[src/rtl/stream_out_pkg.sv]
// -----------------------------------------------------------------------------
// stream_out_pkg
// Shared definitions for the output-stream AXI4-Stream master:
//   - state_t      : FSM encodings (IDLE / RUN / FLUSH)
//   - SKID_DEPTH   : entries in the output buffer, which is also the pop credit
//   - QUEUE_RD_LAT : read latency of the BRAM queue, in cycles
//   - SKID_CW      : width of the buffer occupancy count
// -----------------------------------------------------------------------------
package stream_out_pkg;

   typedef enum logic [1:0] {
      ST_IDLE  = 2'd0,
      ST_RUN   = 2'd1,
      ST_FLUSH = 2'd2
   } state_t;

   localparam int SKID_DEPTH   = 3;
   localparam int QUEUE_RD_LAT = 1;
   localparam int SKID_CW      = $clog2(SKID_DEPTH + 1);
   localparam int SKID_PW      = $clog2(SKID_DEPTH);

endpackage

[src/rtl/stream_out_axis_master_if.sv]
// -----------------------------------------------------------------------------
// stream_out_axis_master_if
// AXI4-Stream bundle between the stream-out master and the DMA S2MM channel.
// Signals:
//   tdata  [DWIDTH-1:0]   beat data
//   tkeep  [DWIDTH/8-1:0] byte enables
//   tvalid                beat valid
//   tlast                 final beat of packet
//   tready                sink ready
// Modports: master (drives data side), slave (drives tready).
// -----------------------------------------------------------------------------
interface stream_out_axis_master_if #(
   parameter int DWIDTH = 128
);
   logic [DWIDTH-1:0]   tdata;
   logic [DWIDTH/8-1:0] tkeep;
   logic                tvalid;
   logic                tlast;
   logic                tready;

   modport master (output tdata, output tkeep, output tvalid, output tlast, input tready);
   modport slave  (input tdata, input tkeep, input tvalid, input tlast, output tready);
endinterface

[src/rtl/stream_out_skid.sv]
// -----------------------------------------------------------------------------
// stream_out_skid
// Small register FIFO (SKID_DEPTH entries) that absorbs queue data while the
// stream sink applies backpressure. The caller never pushes when full and
// never pops when empty.
// Ports:
//   i_clk, i_rst   clock, synchronous active-low reset
//   push/push_data write one entry at the tail
//   pop            drop the head entry
//   head_data      current head entry
//   count          number of valid entries
// -----------------------------------------------------------------------------
module stream_out_skid
   import stream_out_pkg::*;
#(
   parameter int DWIDTH = 128
) (
   input  logic               i_clk,
   input  logic               i_rst,
   input  logic               push,
   input  logic [DWIDTH-1:0]  push_data,
   input  logic               pop,
   output logic [DWIDTH-1:0]  head_data,
   output logic [SKID_CW-1:0] count
);

   logic [DWIDTH-1:0]    mem_reg [SKID_DEPTH];
   logic [SKID_PW-1:0]   wr_ptr_reg;
   logic [SKID_PW-1:0]   rd_ptr_reg;
   logic [SKID_CW-1:0]   count_reg;
   logic [SKID_DEPTH-1:0] wr_en;

   function automatic logic [SKID_PW-1:0] ptr_inc(input logic [SKID_PW-1:0] p);
      return (p == SKID_PW'(SKID_DEPTH - 1)) ? '0 : p + SKID_PW'(1);
   endfunction

   for (genvar gi = 0; gi < SKID_DEPTH; gi++) begin : g_wr_en
      assign wr_en[gi] = push && (wr_ptr_reg == SKID_PW'(gi));
   end

   always_ff @(posedge i_clk) begin
      if (!i_rst) begin
         for (int i = 0; i < SKID_DEPTH; i++) mem_reg[i] <= '0;
         wr_ptr_reg <= '0;
         rd_ptr_reg <= '0;
         count_reg  <= '0;
      end else begin
         for (int i = 0; i < SKID_DEPTH; i++) begin
            if (wr_en[i]) mem_reg[i] <= push_data;
         end
         if (push) wr_ptr_reg <= ptr_inc(wr_ptr_reg);
         if (pop)  rd_ptr_reg <= ptr_inc(rd_ptr_reg);
         // Simultaneous push and pop leaves occupancy unchanged.
         case ({push, pop})
            2'b10:   count_reg <= count_reg + SKID_CW'(1);
            2'b01:   count_reg <= count_reg - SKID_CW'(1);
            default: count_reg <= count_reg;
         endcase
      end
   end

   assign head_data = mem_reg[rd_ptr_reg];
   assign count     = count_reg;

endmodule

[src/rtl/stream_out_axis_master.sv]
// -----------------------------------------------------------------------------
// stream_out_axis_master
// Drains the BRAM output queue into an AXI4-Stream master, framing packets of
// a programmed beat count with tlast on the final beat.
// Ports:
//   i_clk, i_rst        clock, synchronous active-low reset
//   i_start, i_len      request one packet of i_len beats (ignored if 0/busy)
//   o_busy, o_done      packet in progress / one-cycle completion pulse
//   i_q_empty           queue empty flag
//   o_q_dequeue         queue pop (data returns QUEUE_RD_LAT cycles later)
//   i_q_data            queue read data
//   m_axis              AXI4-Stream master bundle
// -----------------------------------------------------------------------------
module stream_out_axis_master
   import stream_out_pkg::*;
#(
   parameter int DWIDTH  = 128,
   parameter int LEN_BIT = 16
) (
   input  logic                i_clk,
   input  logic                i_rst,
   input  logic                i_start,
   input  logic [LEN_BIT-1:0]  i_len,
   output logic                o_busy,
   output logic                o_done,
   input  logic                i_q_empty,
   output logic                o_q_dequeue,
   input  logic [DWIDTH-1:0]   i_q_data,
   stream_out_axis_master_if.master m_axis
);

   state_t                    state_reg;
   logic [LEN_BIT-1:0]        len_reg;
   logic [LEN_BIT-1:0]        issued_reg;
   logic [LEN_BIT-1:0]        sent_reg;
   logic [QUEUE_RD_LAT-1:0]   inflight_reg;
   logic                      busy_reg;
   logic                      done_reg;

   logic [SKID_CW-1:0]        buf_count;
   logic [DWIDTH-1:0]         head_data;
   logic [SKID_CW:0]          credits_used;
   logic                      q_dequeue;
   logic                      tvalid;
   logic                      tlast;
   logic                      beat_hs;
   logic                      last_hs;

   // A pop is only issued when the buffer is guaranteed a free slot for its
   // data, counting the pop whose read is still in flight.
   assign credits_used = {1'b0, buf_count} + (SKID_CW + 1)'(inflight_reg[QUEUE_RD_LAT-1]);
   assign q_dequeue    = (state_reg == ST_RUN) && !i_q_empty && (issued_reg < len_reg) &&
                         (credits_used < (SKID_CW + 1)'(SKID_DEPTH));

   assign tvalid  = (buf_count != '0);
   assign tlast   = tvalid && (sent_reg == len_reg - LEN_BIT'(1));
   assign beat_hs = tvalid && m_axis.tready;
   assign last_hs = beat_hs && tlast;

   stream_out_skid #(
      .DWIDTH (DWIDTH)
   ) u_skid (
      .i_clk     (i_clk),
      .i_rst     (i_rst),
      .push      (inflight_reg[QUEUE_RD_LAT-1]),
      .push_data (i_q_data),
      .pop       (beat_hs),
      .head_data (head_data),
      .count     (buf_count)
   );

   always_ff @(posedge i_clk) begin
      if (!i_rst) begin
         state_reg    <= ST_IDLE;
         len_reg      <= '0;
         issued_reg   <= '0;
         sent_reg     <= '0;
         inflight_reg <= '0;
         busy_reg     <= 1'b0;
         done_reg     <= 1'b0;
      end else begin
         inflight_reg <= q_dequeue;
         done_reg     <= 1'b0;
         if (q_dequeue) issued_reg <= issued_reg + LEN_BIT'(1);
         if (beat_hs)   sent_reg   <= sent_reg + LEN_BIT'(1);
         case (state_reg)
            ST_IDLE: begin
               if (i_start && (i_len != '0)) begin
                  len_reg    <= i_len;
                  issued_reg <= '0;
                  sent_reg   <= '0;
                  busy_reg   <= 1'b1;
                  state_reg  <= ST_RUN;
               end
            end
            ST_RUN: begin
               // Last pop issued: only draining remains.
               if (q_dequeue && (issued_reg + LEN_BIT'(1) == len_reg)) state_reg <= ST_FLUSH;
            end
            ST_FLUSH: begin
               if (last_hs) begin
                  state_reg <= ST_IDLE;
                  busy_reg  <= 1'b0;
                  done_reg  <= 1'b1;
               end
            end
            default: state_reg <= ST_IDLE;
         endcase
      end
   end

   assign o_busy        = busy_reg;
   assign o_done        = done_reg;
   assign o_q_dequeue   = q_dequeue;
   assign m_axis.tdata  = head_data;
   assign m_axis.tkeep  = '1;
   assign m_axis.tvalid = tvalid;
   assign m_axis.tlast  = tlast;

endmodule
[src/flat_wrapper.sv]
// flat-port wrapper written by rule: the top's interface ports become plain ports
module stream_out_axis_master_flat import stream_out_pkg::*;
#(
   parameter int DWIDTH  = 128,
   parameter int LEN_BIT = 16
)
  (i_clk, i_rst, i_start, i_len, o_busy, o_done, i_q_empty, o_q_dequeue, i_q_data, m_axis_tdata, m_axis_tkeep, m_axis_tvalid, m_axis_tlast, m_axis_tready);
  stream_out_axis_master_if #(.DWIDTH(DWIDTH)) m_axis_i ();
  input  logic i_clk;
  input  logic i_rst;
  input  logic i_start;
  input  logic [LEN_BIT-1:0] i_len;
  output logic o_busy;
  output logic o_done;
  input  logic i_q_empty;
  output logic o_q_dequeue;
  input  logic [DWIDTH-1:0] i_q_data;
  output wire logic [$bits(m_axis_i.tdata)-1:0] m_axis_tdata;
  output wire logic [$bits(m_axis_i.tkeep)-1:0] m_axis_tkeep;
  output wire logic [$bits(m_axis_i.tvalid)-1:0] m_axis_tvalid;
  output wire logic [$bits(m_axis_i.tlast)-1:0] m_axis_tlast;
  input wire logic [$bits(m_axis_i.tready)-1:0] m_axis_tready;
  assign m_axis_tdata = m_axis_i.tdata;
  assign m_axis_tkeep = m_axis_i.tkeep;
  assign m_axis_tvalid = m_axis_i.tvalid;
  assign m_axis_tlast = m_axis_i.tlast;
  assign m_axis_i.tready = m_axis_tready;
  stream_out_axis_master #(.DWIDTH(DWIDTH), .LEN_BIT(LEN_BIT)) u_core (.i_clk(i_clk), .i_rst(i_rst), .i_start(i_start), .i_len(i_len), .o_busy(o_busy), .o_done(o_done), .i_q_empty(i_q_empty), .o_q_dequeue(o_q_dequeue), .i_q_data(i_q_data), .m_axis(m_axis_i));
endmodule
[config.mk]
export PLATFORM = asap7
export DESIGN_NAME = stream_out_axis_master_flat
export DESIGN_NICKNAME = d
export VERILOG_FILES = /design/src/rtl/stream_out_pkg.sv /design/src/rtl/stream_out_axis_master_if.sv /design/src/rtl/stream_out_skid.sv /design/src/rtl/stream_out_axis_master.sv /design/src/flat_wrapper.sv
export SDC_FILE = /design/constraint.sdc
export NUM_CORES = 1
export LEC_CHECK = 0
export ABC_CLOCK_PERIOD_IN_PS = 1690
export BUFFER_PORTS_ARGS = -buffer_cell BUFx2_ASAP7_75t_R
export CORE_ASPECT_RATIO = 1.5
export CORE_MARGIN = 1.2
export CORE_UTILIZATION = 64
export CORNER = WC
export DETAILED_ROUTE_END_ITERATION = 12
export GPL_TIMING_DRIVEN = 0
export PLACE_DENSITY = 0.87
export SKIP_CTS_REPAIR_TIMING = 1
export SLEW_MARGIN = 5
export SYNTH_ARGS = -nofsm -noshare
export SYNTH_HDL_FRONTEND = slang
export SYNTH_HIERARCHICAL = 1
export SYNTH_MINIMUM_KEEP_SIZE = 0
export SYNTH_SLANG_ARGS = --single-unit
[constraint.sdc]
# times in ps, capacitances in fF
create_clock -name i_clk -period 1690 [get_ports i_clk]
set_clock_uncertainty 20 [all_clocks]
set_input_delay 338 -clock i_clk [delete_from_list [all_inputs] [get_ports i_clk]]
set_output_delay 338 -clock i_clk [all_outputs]
set_load 2 [all_outputs]
==> results of run 1 <==
## placed cells by master, fill, tap and decap left out, types with 2 or more instances in the layout
master	synthesis	layout
NAND2x1	563	563
OA211x2	539	539
BUFx2	207	491
DFFHQNx1	445	445
BUFx3	379	379
INVx1	181	181
AO21x1	155	155
NOR2x1	142	142
BUFx6f	42	42
AND3x1	35	35
XNOR2x2	24	24
OR3x1	23	23
BUFx16f	0	22
AND2x2	19	19
XOR2x2	17	17
TIEHIx1	1	16
OR2x2	15	15
BUFx4f	10	14
AOI21x1	14	14
AND4x1	13	13
OAI21x1	12	12
OA21x2	11	11
OR5x1	8	8
AND5x1	6	6
OR4x1	6	6
BUFx12f	5	5
BUFx8	0	3
BUFx24	0	3
NAND3x1	3	3
INVx3	0	2
MAJx2	2	2
AOI221x1	2	2
AO221x1	2	2
NOR3x1	2	2
AOI22x1	2	2
## final cells by class
cell class,instances,area share (%)
Clock buffer,36,2.47
Inverter,182,2.02
Multi-Input combinational cell,1621,41.3
Timing Repair Buffer,281,5.18
Tap cell,212,1.56
Buffer,643,14.4
Tie cell,16,0.177
Clock inverter,5,0.173
Sequential cell,445,32.8
## final timing paths
path / from / to / depth (start not counted)
setup / recovery: i_q_empty / o_q_dequeue / 8
hold / removal: u_core/o_busy$_SDFFE_PN0P_ / u_core/o_busy$_SDFFE_PN0P_ / 1
setup reg to reg: u_core/u_skid/count[0]$_SDFFE_PN0P_ / u_core/sent_reg[15]$_SDFF_PN0_ / 9
hold reg to reg: u_core/o_busy$_SDFFE_PN0P_ / u_core/o_busy$_SDFFE_PN0P_ / 1
## kinds of logic (layout without fill, tap and decap cells)
| group | after synthesis | count (layout) | share of synthesized area, % |
|---|---|---|---|
| flops | 445 | 445 | 36.3 |
| xor+xnor | 41 | 41 | 1.84 |
| compound gates | 741 | 741 | 23.0 |
| simple gates | 837 | 837 | 20.8 |
| buf+inv | 825 | 1147 | 18.1 |
| fa+ha+maj | 2 | 2 | 0.0733 |
| other cells | 1 | 16 | 0.0122 |
## routing by layer
layer	GRT usage, %	up-vias	part of all wire (%)
M1	-	9933	-
M2	29.9	14121	34
M3	32.3	1745	53
M4	3.23	230	10
M5	2.88	0	3.1
M6	0	0	0
M7	0	-	0
## through the flow
| step | utilization [%] | power, mW | worst slack (ps) | cells | hold WS (ps) |
|---|---|---|---|---|---|
| after floorplan | - | 0.354 | 719 | 2907 | 62.5 |
| after global placement | 70.0 | 0.382 | 619 | 3400 | 66.4 |
| after detailed placement | 70.0 | 0.383 | 616 | 3400 | 65.7 |
| after CTS | 71.9 | 0.557 | 616 | 3441 | 67.1 |
| after global routing | 71.9 | 0.568 | 600 | 3441 | 71.7 |
| final | 71.9 | 0.558 | 612 | 3441 | 66.9 |
## cells in the mapped netlist
cell type and instances:
TIEHIx1 1, XNOR2x2 24, MAJx2 2, INVx2 1, AO21x1 155, OR4x1 6, BUFx3 379, OAI21x1 12
NOR3x1 2, AND3x1 35, AO221x1 2, AND2x2 19, INVx1 181, BUFx4f 10, OA211x2 539, OR5x1 8
NOR2x1 142, NAND2x1 563, DFFHQNx1 445, AOI211x1 1, AO22x1 1, XOR2x2 17, AOI22x1 2, BUFx6f 42
NAND3x1 3, BUFx2 207, BUFx12f 5, OR3x1 23, AND4x2 1, AND5x1 6, AOI21x1 14, OAI22x1 1
OA22x2 1, AND4x1 13, OR2x2 15, OA21x2 11, OR3x2 1, AOI221x1 2
## power by group
group          internal [mW]  switching (mW)  total, mW
clock                 0.0968          0.0846      0.182
combinational         0.0512          0.0593      0.116
sequential             0.255         0.00472      0.260
total                  0.402           0.149      0.558
## critical path, stage by stage
cell and delay (ps):
BUFx2 24, OR5x1 71, AO221x1 59, AOI21x1 22, OA21x2 33, BUFx2 50, BUFx2 71, BUFx2 49
==> summary.md, run 1 <==
| Metric | Value |
|---|---|
| Outcome | finished clean |
| TritonCTS buffer count | 24 |
| DRC Markers | 0 |
| Die H | 31.4 microns |
| Hold Fails Final Rpt | 0 |
| Core area | 550 sq um |
| Die Width | 21.7 microns |
| Crit-path max FO | 10 |
| Mean post-synth cell area | 0.124 sq um |
| First DRT Iteration DRCs | 634 |
| Vias | 26029 |
| Reg2Reg Setup Slack | 1000 ps |
| Slew Viols, Final | 0 |
| Mapped Area | around 360 sq um |
| Max-slew headroom | 54.2% |
| Input/output buffers | about 280 |
| Clk root buf | BUFx8 |
| Crit path kind | in2out |
| Area of the multi-input gates | 163 sq um |
| Sequential cell area | approximately 130 sq um |
| Ant diodes | 0 |
| CTS tree | done |
| TritonCTS Sinks | between 400 and 500 |
| Synth top area share | approximately 36% |
| Wl on M2 | around 2900 microns |
| Row cnt | 106 |
| Clk slew on worst S/H paths | between 20 and 30 ps |
| Fin crit period | about 1100 ps |
| CP Capture Type | output pin |
| Clk Latency, worst-skew pair | 138 ps |
| GPL Wtd Cong | 0.581 |
| Largest net degree at the start of global routing | 26 |
| Total grt overflow | 0 |
| H-tree depth | 1 |
| Final net count | between 3000 and 4000 |
| Largest register FFs | 384 |
| Period utilisation layout | 63.8% |
| Total wire length | 8380 microns |
| PwrDens | 1410 nW/um^2 |
| Synth area leaders | DFFHQNx1, OA211x2, NAND2x1, BUFx3, BUFx2 |
| Share of layout cells above drive strength 1 | 49.4% |
| DPL Wire Length | between 6000 and 7000 microns |
| Die ar. | 681 sq um |
| Vias in the first global route | about 25000 |
| Via density | 7.56 |
| Ports | 298 |
| Max Buffers Root-to-Sink | 3 |
| Sequential cell area fraction in the yosys report | 36.3% |
| Area Growth Syn to Fin | 10.6% |
| Arrival time at the worst endpoint | 720 ps |
| Worst Tran Pin Value | about 150 ps |
| Synth Warn # | 35 |
| TritonRoute pass-1 iters | 5 |
| CP required | approximately 1300 ps |
| Max-cap viol count | 0 |
| Setup TNS | 0 ps |
| Post-route cell area | 396 sq um |
| Post-synth cell types | 38 |
| Fmax | 928 MHz |
| Syn Inst Count | ~2900 |
| M4 wire len | about 840 microns |
| Critical path startpoint category | input port |
| Setup Viol. Count Final | 0 |
| DRT antenna net count | 0 |
| Post-synth top area cell | DFFHQNx1 |
| RSZ-0062 raised after global routing | no |
| Initial Util | around 65% |
| DP Area | 385 sq um |
| First-pass GRT wire length | 12800 microns |
| DR WL/cell | 2.43 microns |
| Hold Crit Class | reg2reg |
| # fillers | 2805 |
| #FFs+latches synth | 445 |
| Wire length on M3 | 4420 microns |
| LEAKAGE | 6480 nW |
| Max VDD drop | 1.01 mV |
| Total track usage | approximately 14% |
Power figures use the tool's default switching activity.
==> run 2, diff against run 1 <==
--- a/config.mk
+++ b/config.mk
@@ -5,15 +5,16 @@
 export SDC_FILE = /design/constraint.sdc
 export NUM_CORES = 1
 export LEC_CHECK = 0
-export ABC_CLOCK_PERIOD_IN_PS = 1690
+export ABC_AREA = 1
+export ABC_CLOCK_PERIOD_IN_PS = 1030
 export BUFFER_PORTS_ARGS = -buffer_cell BUFx2_ASAP7_75t_R
 export CORE_ASPECT_RATIO = 1.5
 export CORE_MARGIN = 1.2
-export CORE_UTILIZATION = 64
+export CORE_UTILIZATION = 60
 export CORNER = WC
 export DETAILED_ROUTE_END_ITERATION = 12
 export GPL_TIMING_DRIVEN = 0
-export PLACE_DENSITY = 0.87
+export PLACE_DENSITY = 0.83
 export SKIP_CTS_REPAIR_TIMING = 1
 export SLEW_MARGIN = 5
 export SYNTH_ARGS = -nofsm -noshare
==> constraint.sdc (replaced) <==
# times in ps, capacitances in fF
create_clock -name i_clk -period 1030 [get_ports i_clk]
set_clock_uncertainty 20 [all_clocks]
set_input_delay 206 -clock i_clk [delete_from_list [all_inputs] [get_ports i_clk]]
set_output_delay 206 -clock i_clk [all_outputs]
set_load 2 [all_outputs]
==> run 2 against run 1 <==
Net effect:
- sequential cell count stayed put
- synthesized cell count is 1.5% higher
- core utilization is 4.9 points lower
- critical endpoint is now m_axis_tlast
- largest cell class unchanged
==> summary.md, run 2 <==
| Metric | Value |
|---|---|
| Outcome | finished clean (unchanged) |
| Initial Util | 60.8% (was 65.1%) |
| Wl on M2 | 2760 microns (was 2860 microns) |
| Vias | 24767 (was 26029) |
| Die Width | 22.6 microns (was 21.7 microns) |
| Max VDD drop | 1.38 mV (was 1.01 mV) |
| Largest net degree at the start of global routing | 25 (was 26) |
| DPL Wire Length | 6230 microns (was 6130 microns) |
| Hold path depth | 1 (unchanged) |
| Share of layout cells above drive strength 1 | 21.3% (was 49.4%) |
| Commonest cells after routing, fill and taps aside | INVx1, BUFx2, DFFHQNx1, OAI21x1, NAND2x1 (was NAND2x1, OA211x2, BUFx2, DFFHQNx1, BUFx3) |
| Crit-path max FO | 5 (was 10) |
| Inst Count DP | 3452 (was 3400) |
| Slew Viols, Final | 0 (unchanged) |
| Final net count | 3405 (was 3363) |
| CTS tree | done (unchanged) |
| Largest register FFs | 384 (unchanged) |
| CP Capture Type | output pin (unchanged) |
| Hold_sp | u_core/u_skid/mem_reg[0][32]$_DFFE_PP_ (was u_core/o_busy$_SDFFE_PN0P_) |
| Vias in the first global route | 24263 (was 24530) |
| RSZ-0062 raised after global routing | no (unchanged) |
| Post-synth cell types | 37 (was 38) |
| Worst Tran Pin Value | 140 ps (was 147 ps) |
| Hold Path Sink | u_core/u_skid/mem_reg[0][32]$_DFFE_PP_ (was u_core/o_busy$_SDFFE_PN0P_) |
| CP peak stage delay | 115 ps (was 71 ps) |
| GPL Wtd Cong | 0.573 (was 0.581) |
| Fin crit period | 877 ps |
| Via density | 7.09 (was 7.56) |
| Input/output buffers | 281 (unchanged) |
| Post-synth top area cell | DFFHQNx1 (unchanged) |
| Synth top area share | 35.4% (was 36.3%) |
| Die ar. | 738 sq um (was 681 sq um) |
| TritonRoute pass-1 iters | 4 (was 5) |
| Simple-gate share of the synthesized area | 26.7% (was 20.8%) |
| First-pass GRT wire length | 12400 microns (was 12800 microns) |
| Predominant post-synthesis flop cell | DFFHQNx1 (unchanged) |
| Reg2Reg Setup Slack | 452 ps (was 1000 ps) |
| Ant diodes | 0 (unchanged) |
| DR WL/cell | 2.30 microns (was 2.43 microns) |
| M4 wire len | 679 microns (was 843 microns) |
| RR Startpoint | u_core/issued_reg[0]$_SDFF_PN0_ (was u_core/u_skid/count[0]$_SDFFE_PN0P_) |
| Syn Inst Count | 2934 (was 2892) |
| Post-synthesis adder-cell area fraction | 0.107% (was 0.0733%) |
| XOR/XNOR Fraction of Synth Area | 2.29% (was 1.84%) |
| Critical-path cell list | INVx1, NOR2x2, NAND3x2, NOR2x2, NOR2x1, NOR2x1, NAND2x1, INVx1, OR3x1, NOR3x1, BUFx2 (was BUFx2, OR5x1, AO221x1, AOI21x1, OA21x2, BUFx2, BUFx2, BUFx2) |
| Count leader, synth | INVx1 (was NAND2x1) |
| Hold Fails Final Rpt | 0 (unchanged) |
| Max-cap viol count | 0 (unchanged) |
| Core area | 604 sq um (was 550 sq um) |
| Commonest non-fill, non-tap cell in the layout | INVx1 (was NAND2x1) |
| Area Growth Syn to Fin | 10.3% (was 10.6%) |
| Compound-Gate Fraction of Synth Area | 23.5% (was 23.0%) |
| Synth async-reset ratio | 0% (unchanged) |
| Hold Crit Class | reg2reg (unchanged) |
| LEAKAGE | 5450 nW (was 6480 nW) |
| Fmax | 1140 MHz |
| TritonCTS buffer count | 24 (unchanged) |
| Clk root buf | BUFx8 (unchanged) |
| Crit path kind | reg2out (was in2out) |
| FF-to-FF path depth | 11 (was 9) |
| Sequential cell area fraction in the yosys report | 35.4% (was 36.3%) |
| Setup TNS | 0 ps (unchanged) |
| Mapped Area | 367 sq um (was 358 sq um) |
| Synth Warn # | 35 (unchanged) |
| H-tree depth | 1 (unchanged) |
| Max-slew headroom | 56.3% (was 54.2%) |
| First DRT Iteration DRCs | 325 (was 634) |
| Total wire length | 8030 microns (was 8380 microns) |
| Clk Latency, worst-skew pair | 140 ps (was 138 ps) |
| Power Total | 0.972 mW (was 0.558 mW) |
| Synth area leaders | DFFHQNx1, OAI21x1, NAND2x1, INVx1, NAND3x1 (was DFFHQNx1, OA211x2, NAND2x1, BUFx3, BUFx2) |
| Critical path startpoint category | flip-flop (was input port) |
| Largest family of logic cells by synthesized area | simple AND/OR/NAND/NOR gates (was compound AO/OA/AOI/OAI gates) |
| Total grt overflow | 0 (unchanged) |
| Synth top cells by count | INVx1, DFFHQNx1, OAI21x1 (was NAND2x1, OA211x2, DFFHQNx1) |
| Arrival time at the worst endpoint | 651 ps (was 720 ps) |
| Period utilisation layout | 85.1% |
| Total track usage | 12.9% (was 14.2%) |
| Wire length on M3 | 4300 microns (was 4420 microns) |
| CP required | 804 ps (was 1332 ps) |
| Finished Layout Cells | 3493 (was 3441) |
| Reg2reg end | u_core/state_reg[1]$_SDFFE_PN0P_ (was u_core/sent_reg[15]$_SDFF_PN0_) |
| Slowest CP cell | DFFHQNx1 (was OR5x1) |
| PwrDens | 2400 nW/um^2 (was 1410 nW/um^2) |
| Post-layout util | 67.0% (was 71.9%) |
| Ports | 298 (unchanged) |
| Die H | 32.7 microns (was 31.4 microns) |
| Setup Viol. Count Final | 0 (unchanged) |
| TritonCTS Sinks | 445 (unchanged) |
| DRC Markers | 0 (unchanged) |
| DRT antenna net count | 0 (unchanged) |
| #FFs+latches synth | 445 (unchanged) |
| Max Buffers Root-to-Sink | 3 (unchanged) |
| Row cnt | 111 (was 106) |
| Mean post-synth cell area | 0.125 sq um (was 0.124 sq um) |
| Clk slew on worst S/H paths | 26 ps (about the same) |
## run 2: cells by family (layout without fill, tap and decap cells)
logic type,count (synthesis),count (layout)
buf+inv,816,1138
other cells,1,16
simple gates,872,872
flops,445,445
fa+ha+maj,3,3
compound gates,745,745
xor+xnor,52,52
## run 2: layer usage
metal | track usage (%) | share of wire (%)
M4 | 2.69 | 8.5
M3 | 29.6 | 54
M6 | 0 | 0
M7 | 0 | 0
M2 | 26.5 | 34
M5 | 3.04 | 3.6
## run 2: worst max-delay path: cells and delay by family (launching register included)
kind / cells / cell delay, ps
buf+inv: 3 / 110
simple gates: 8 / 287
flops: 1 / 115
## run 2: how the worst max path moves through the flow
stage                                         from            to  slack, ps  cells past startpoint
floorplan           u_core/len_reg[2]$_SDFFE_PN0P_  m_axis_tlast        360                     10
global placement                         i_q_empty   o_q_dequeue        290                      8
detailed placement                       i_q_empty   o_q_dequeue        291                      8
CTS                 u_core/len_reg[2]$_SDFFE_PN0P_  m_axis_tlast        145                     11
global route        u_core/len_reg[2]$_SDFFE_PN0P_  m_axis_tlast        122                     11
finish              u_core/len_reg[2]$_SDFFE_PN0P_  m_axis_tlast        153                     11
## run 2: cell type report
class / instances / area [sq um]
Tie cell: 16 / 0.700
Timing Repair Buffer: 281 / 20.5
Fill cell: 3157 / 199
Multi-Input combinational cell: 1672 / 193
Buffer: 234 / 18.6
Clock buffer: 36 / 9.64
Sequential cell: 445 / 130
Tap cell: 222 / 6.47
Clock inverter: 5 / 0.365
Inverter: 582 / 25.5
## run 2: per-stage QoR
stage          setup slack, ps  hold slack, ps  cell area (sq um)
4_1_cts                    145            55.3                405
3_5_place_dp               291            55.3                395
2_1_floorplan              360            52.9                368
3_3_place_gp               290            54.5                395
5_1_grt                    122            56.9                405
6_report                   153            54.8                405
## run 2: report_power, final
group	internal (mW)	switching (mW)	total, mW	leakage, nW
logic	0.110	0.148	0.262	4120
registers	0.412	0.00484	0.418	1130
clock network	0.155	0.137	0.293	212
total	0.677	0.290	0.972	5450
==> run 3, diff against run 2 <==
--- a/config.mk
+++ b/config.mk
@@ -6,8 +6,9 @@
 export NUM_CORES = 1
 export LEC_CHECK = 0
 export ABC_AREA = 1
-export ABC_CLOCK_PERIOD_IN_PS = 1030
+export ABC_CLOCK_PERIOD_IN_PS = 840
 export BUFFER_PORTS_ARGS = -buffer_cell BUFx2_ASAP7_75t_R
+export CAP_MARGIN = 0
 export CORE_ASPECT_RATIO = 1.5
 export CORE_MARGIN = 1.2
 export CORE_UTILIZATION = 60
==> constraint.sdc (replaced) <==
# times in ps, capacitances in fF
create_clock -name i_clk -period 840 [get_ports i_clk]
set_clock_uncertainty 20 [all_clocks]
set_input_delay 168 -clock i_clk [delete_from_list [all_inputs] [get_ports i_clk]]
set_output_delay 168 -clock i_clk [all_outputs]
set_load 2 [all_outputs]
==> run 3 against run 2 <==
Net effect:
- combinational power grew 23%
- critical path depth up 1
- non-clock buffer count increased by 13
==> summary.md, run 3 (same netlist as run 2, synthesis figures left out) <==
| Metric | Value |
|---|---|
| Die H | 32.7 microns (unchanged) |
| Net Sw Power | 0.356 mW (was 0.290 mW) |
| Ant diodes | 0 (unchanged) |
| First-pass GRT wire length | 12400 microns (unchanged) |
| M4 wire len | 687 microns (was 679 microns) |
| Hold path depth | 1 (unchanged) |
| Row cnt | 111 (unchanged) |
| Crit path kind | reg2out (unchanged) |
| Hold WS | 54.8 ps (about the same) |
| Switching Fraction | 29.8% (about the same) |
| TritonCTS buffer count | 24 (unchanged) |
| Commonest cells after routing, fill and taps aside | INVx1, BUFx2, DFFHQNx1, OAI21x1, NAND2x1 (unchanged) |
| Setup Viol. Count Final | 0 (unchanged) |
| Clock network fraction of total power | 30.1% (about the same) |
| Finished Layout Cells | 3506 (was 3493) |
| CP Capture Type | output pin (unchanged) |
| Arrival time at the worst endpoint | 626 ps (was 651 ps) |
| Via density | 7.08 (was 7.09) |
| Internal | 0.832 mW (was 0.677 mW) |
| Bufs and invs on worst path | 5 (was 3) |
| Total wire length | 8050 microns (was 8030 microns) |
| TritonRoute pass-1 iters | 4 (unchanged) |
| Input/output buffers | 281 (unchanged) |
| Slew Viols, Final | 0 (unchanged) |
| First DRT Iteration DRCs | 346 (was 325) |
| Period utilisation layout | between 90% and 100% |
| CP required | 652 ps (was 804 ps) |
| H-tree depth | 1 (unchanged) |
| Worst Tran Pin Value | 137 ps (was 140 ps) |
| Wire length on M3 | 4290 microns (was 4300 microns) |
| Clk slew on worst S/H paths | 26 ps (about the same) |
| Inst Count DP | 3452 (unchanged) |
| Final WS setup | 26.1 ps (was 153 ps) |
| FF-to-FF path depth | 11 (unchanged) |
| Fin crit period | 814 ps |
| Seq pwr share | 42.9% (was 43.0%) |
| Power Total | 1.19 mW (was 0.972 mW) |
| DRC Markers | 0 (unchanged) |
| GPL Wtd Cong | 0.573 (unchanged) |
| Vias | 24827 (was 24767) |
| Max-slew headroom | 57.2% (was 56.3%) |
| Total track usage | 12.9% (unchanged) |
| Max-cap viol count | 0 (unchanged) |
| Crit-path max FO | 5 (unchanged) |
| DRT antenna net count | 0 (unchanged) |
| Largest net degree at the start of global routing | 25 (unchanged) |
| Die ar. | 738 sq um (unchanged) |
| Sequential cell area | 130 sq um (unchanged) |
| Critical-path cell list | BUFx2, BUFx2, INVx1, XOR2x2, XOR2x2, OAI21x1, INVx1, NAND3x1, AOI211x1, NAND3x1, NOR3x1, BUFx2 (was INVx1, NOR2x2, NAND3x2, NOR2x2, NOR2x1, NOR2x1, NAND2x1, INVx1, OR3x1, NOR3x1, BUFx2) |
| Fmax | 1230 MHz |
| Critical path startpoint category | flip-flop (unchanged) |
| Die Width | 22.6 microns (unchanged) |
| Post-place setup slack | 143 ps (was 291 ps) |
| TritonCTS Sinks | 445 (unchanged) |
| Area Growth Syn to Fin | 10.5% (was 10.3%) |
| Max VDD drop | 1.69 mV (was 1.38 mV) |
| Reg2Reg Setup Slack | 259 ps (was 452 ps) |
| Largest register FFs | 384 (unchanged) |
| DR WL/cell | 2.30 microns (about the same) |
| Total grt overflow | 0 (unchanged) |
| Logic pwr share | 27.0% (was 26.9%) |
| Most Frequent Cell on Critical Path | BUFx2 |
| Area of the multi-input gates | 193 sq um (about the same) |
| Hold Crit Class | reg2reg (unchanged) |
| CTS tree | done (unchanged) |
| Post-layout util | 67.2% (was 67.0%) |
| # fillers | 3151 (was 3157) |
| Hold Fails Final Rpt | 0 (unchanged) |
| DPL Wire Length | 6230 microns (unchanged) |
| Setup TNS | 0 ps (unchanged) |
| LEAKAGE | 5470 nW (was 5450 nW) |
| CP peak stage delay | 103 ps (was 115 ps) |
| Ports | 298 (unchanged) |
| Max Buffers Root-to-Sink | 3 (unchanged) |
| Commonest non-fill, non-tap cell in the layout | INVx1 (unchanged) |
| Initial Util | 60.8% (unchanged) |
| Wl on M2 | 2780 microns (was 2760 microns) |
| Vias in the first global route | 24263 (unchanged) |
| Final net count | 3418 (was 3405) |
| Core area | 604 sq um (unchanged) |
| Share of layout cells above drive strength 1 | 21.7% (was 21.3%) |
| Slowest CP cell | DFFHQNx1 (unchanged) |
| Outcome | finished clean (unchanged) |
| Largest delay contributor family on the critical path | buffers and inverters (was simple AND/OR/NAND/NOR gates) |
| Post-route cell area | 406 sq um (was 405 sq um) |
| Clk root buf | BUFx8 (unchanged) |
| PwrDens | 2940 nW/um^2 (was 2400 nW/um^2) |
| Clk Latency, worst-skew pair | 135 ps (was 140 ps) |
| Logic depth of the worst setup path including buffers | 12 (was 11) |
| DP Area | 395 sq um (unchanged) |
-- run 3: final timing paths --
check | start | end
hold reg to reg | u_core/u_skid/mem_reg[0][32]$_DFFE_PP_ | u_core/u_skid/mem_reg[0][32]$_DFFE_PP_
setup reg to reg | u_core/issued_reg[0]$_SDFF_PN0_ | u_core/state_reg[1]$_SDFFE_PN0P_
hold / removal | u_core/u_skid/mem_reg[0][32]$_DFFE_PP_ | u_core/u_skid/mem_reg[0][32]$_DFFE_PP_
setup / recovery | u_core/len_reg[3]$_SDFFE_PN0P_ | m_axis_tlast
-- run 3: final cells by class --
cell class,count,share of cell area [%]
multi-input combinational,1672,47.6
sequential,445,32.0
inverter,582,6.30
timing repair buffer,294,5.29
buffer,234,4.58
clock buffer,36,2.38
tap,222,1.60
tie,16,0.173
clock inverter,5,0.0898
-- run 3: metal layers --
metal  vias to the layer above  part of all wire, %  track usage, %
M1                        9873                    -               -
M2                       13484                   34            26.5
M3                        1256                   53            29.6
M4                         210                  8.5            2.69
M5                           4                  3.6            3.04
M6                           0                    0               0
M7                           -                    0               0
-- run 3: power groups by stage --
stage / combinational [mW] / clock, mW / sequential, mW
6_report: 0.322 / 0.359 / 0.512
5_1_grt: 0.336 / 0.374 / 0.512
3_5_place_dp: 0.321 / 0 / 0.529
3_3_place_gp: 0.317 / 0 / 0.529
4_1_cts: 0.321 / 0.361 / 0.512
2_1_floorplan: 0.237 / 0 / 0.528
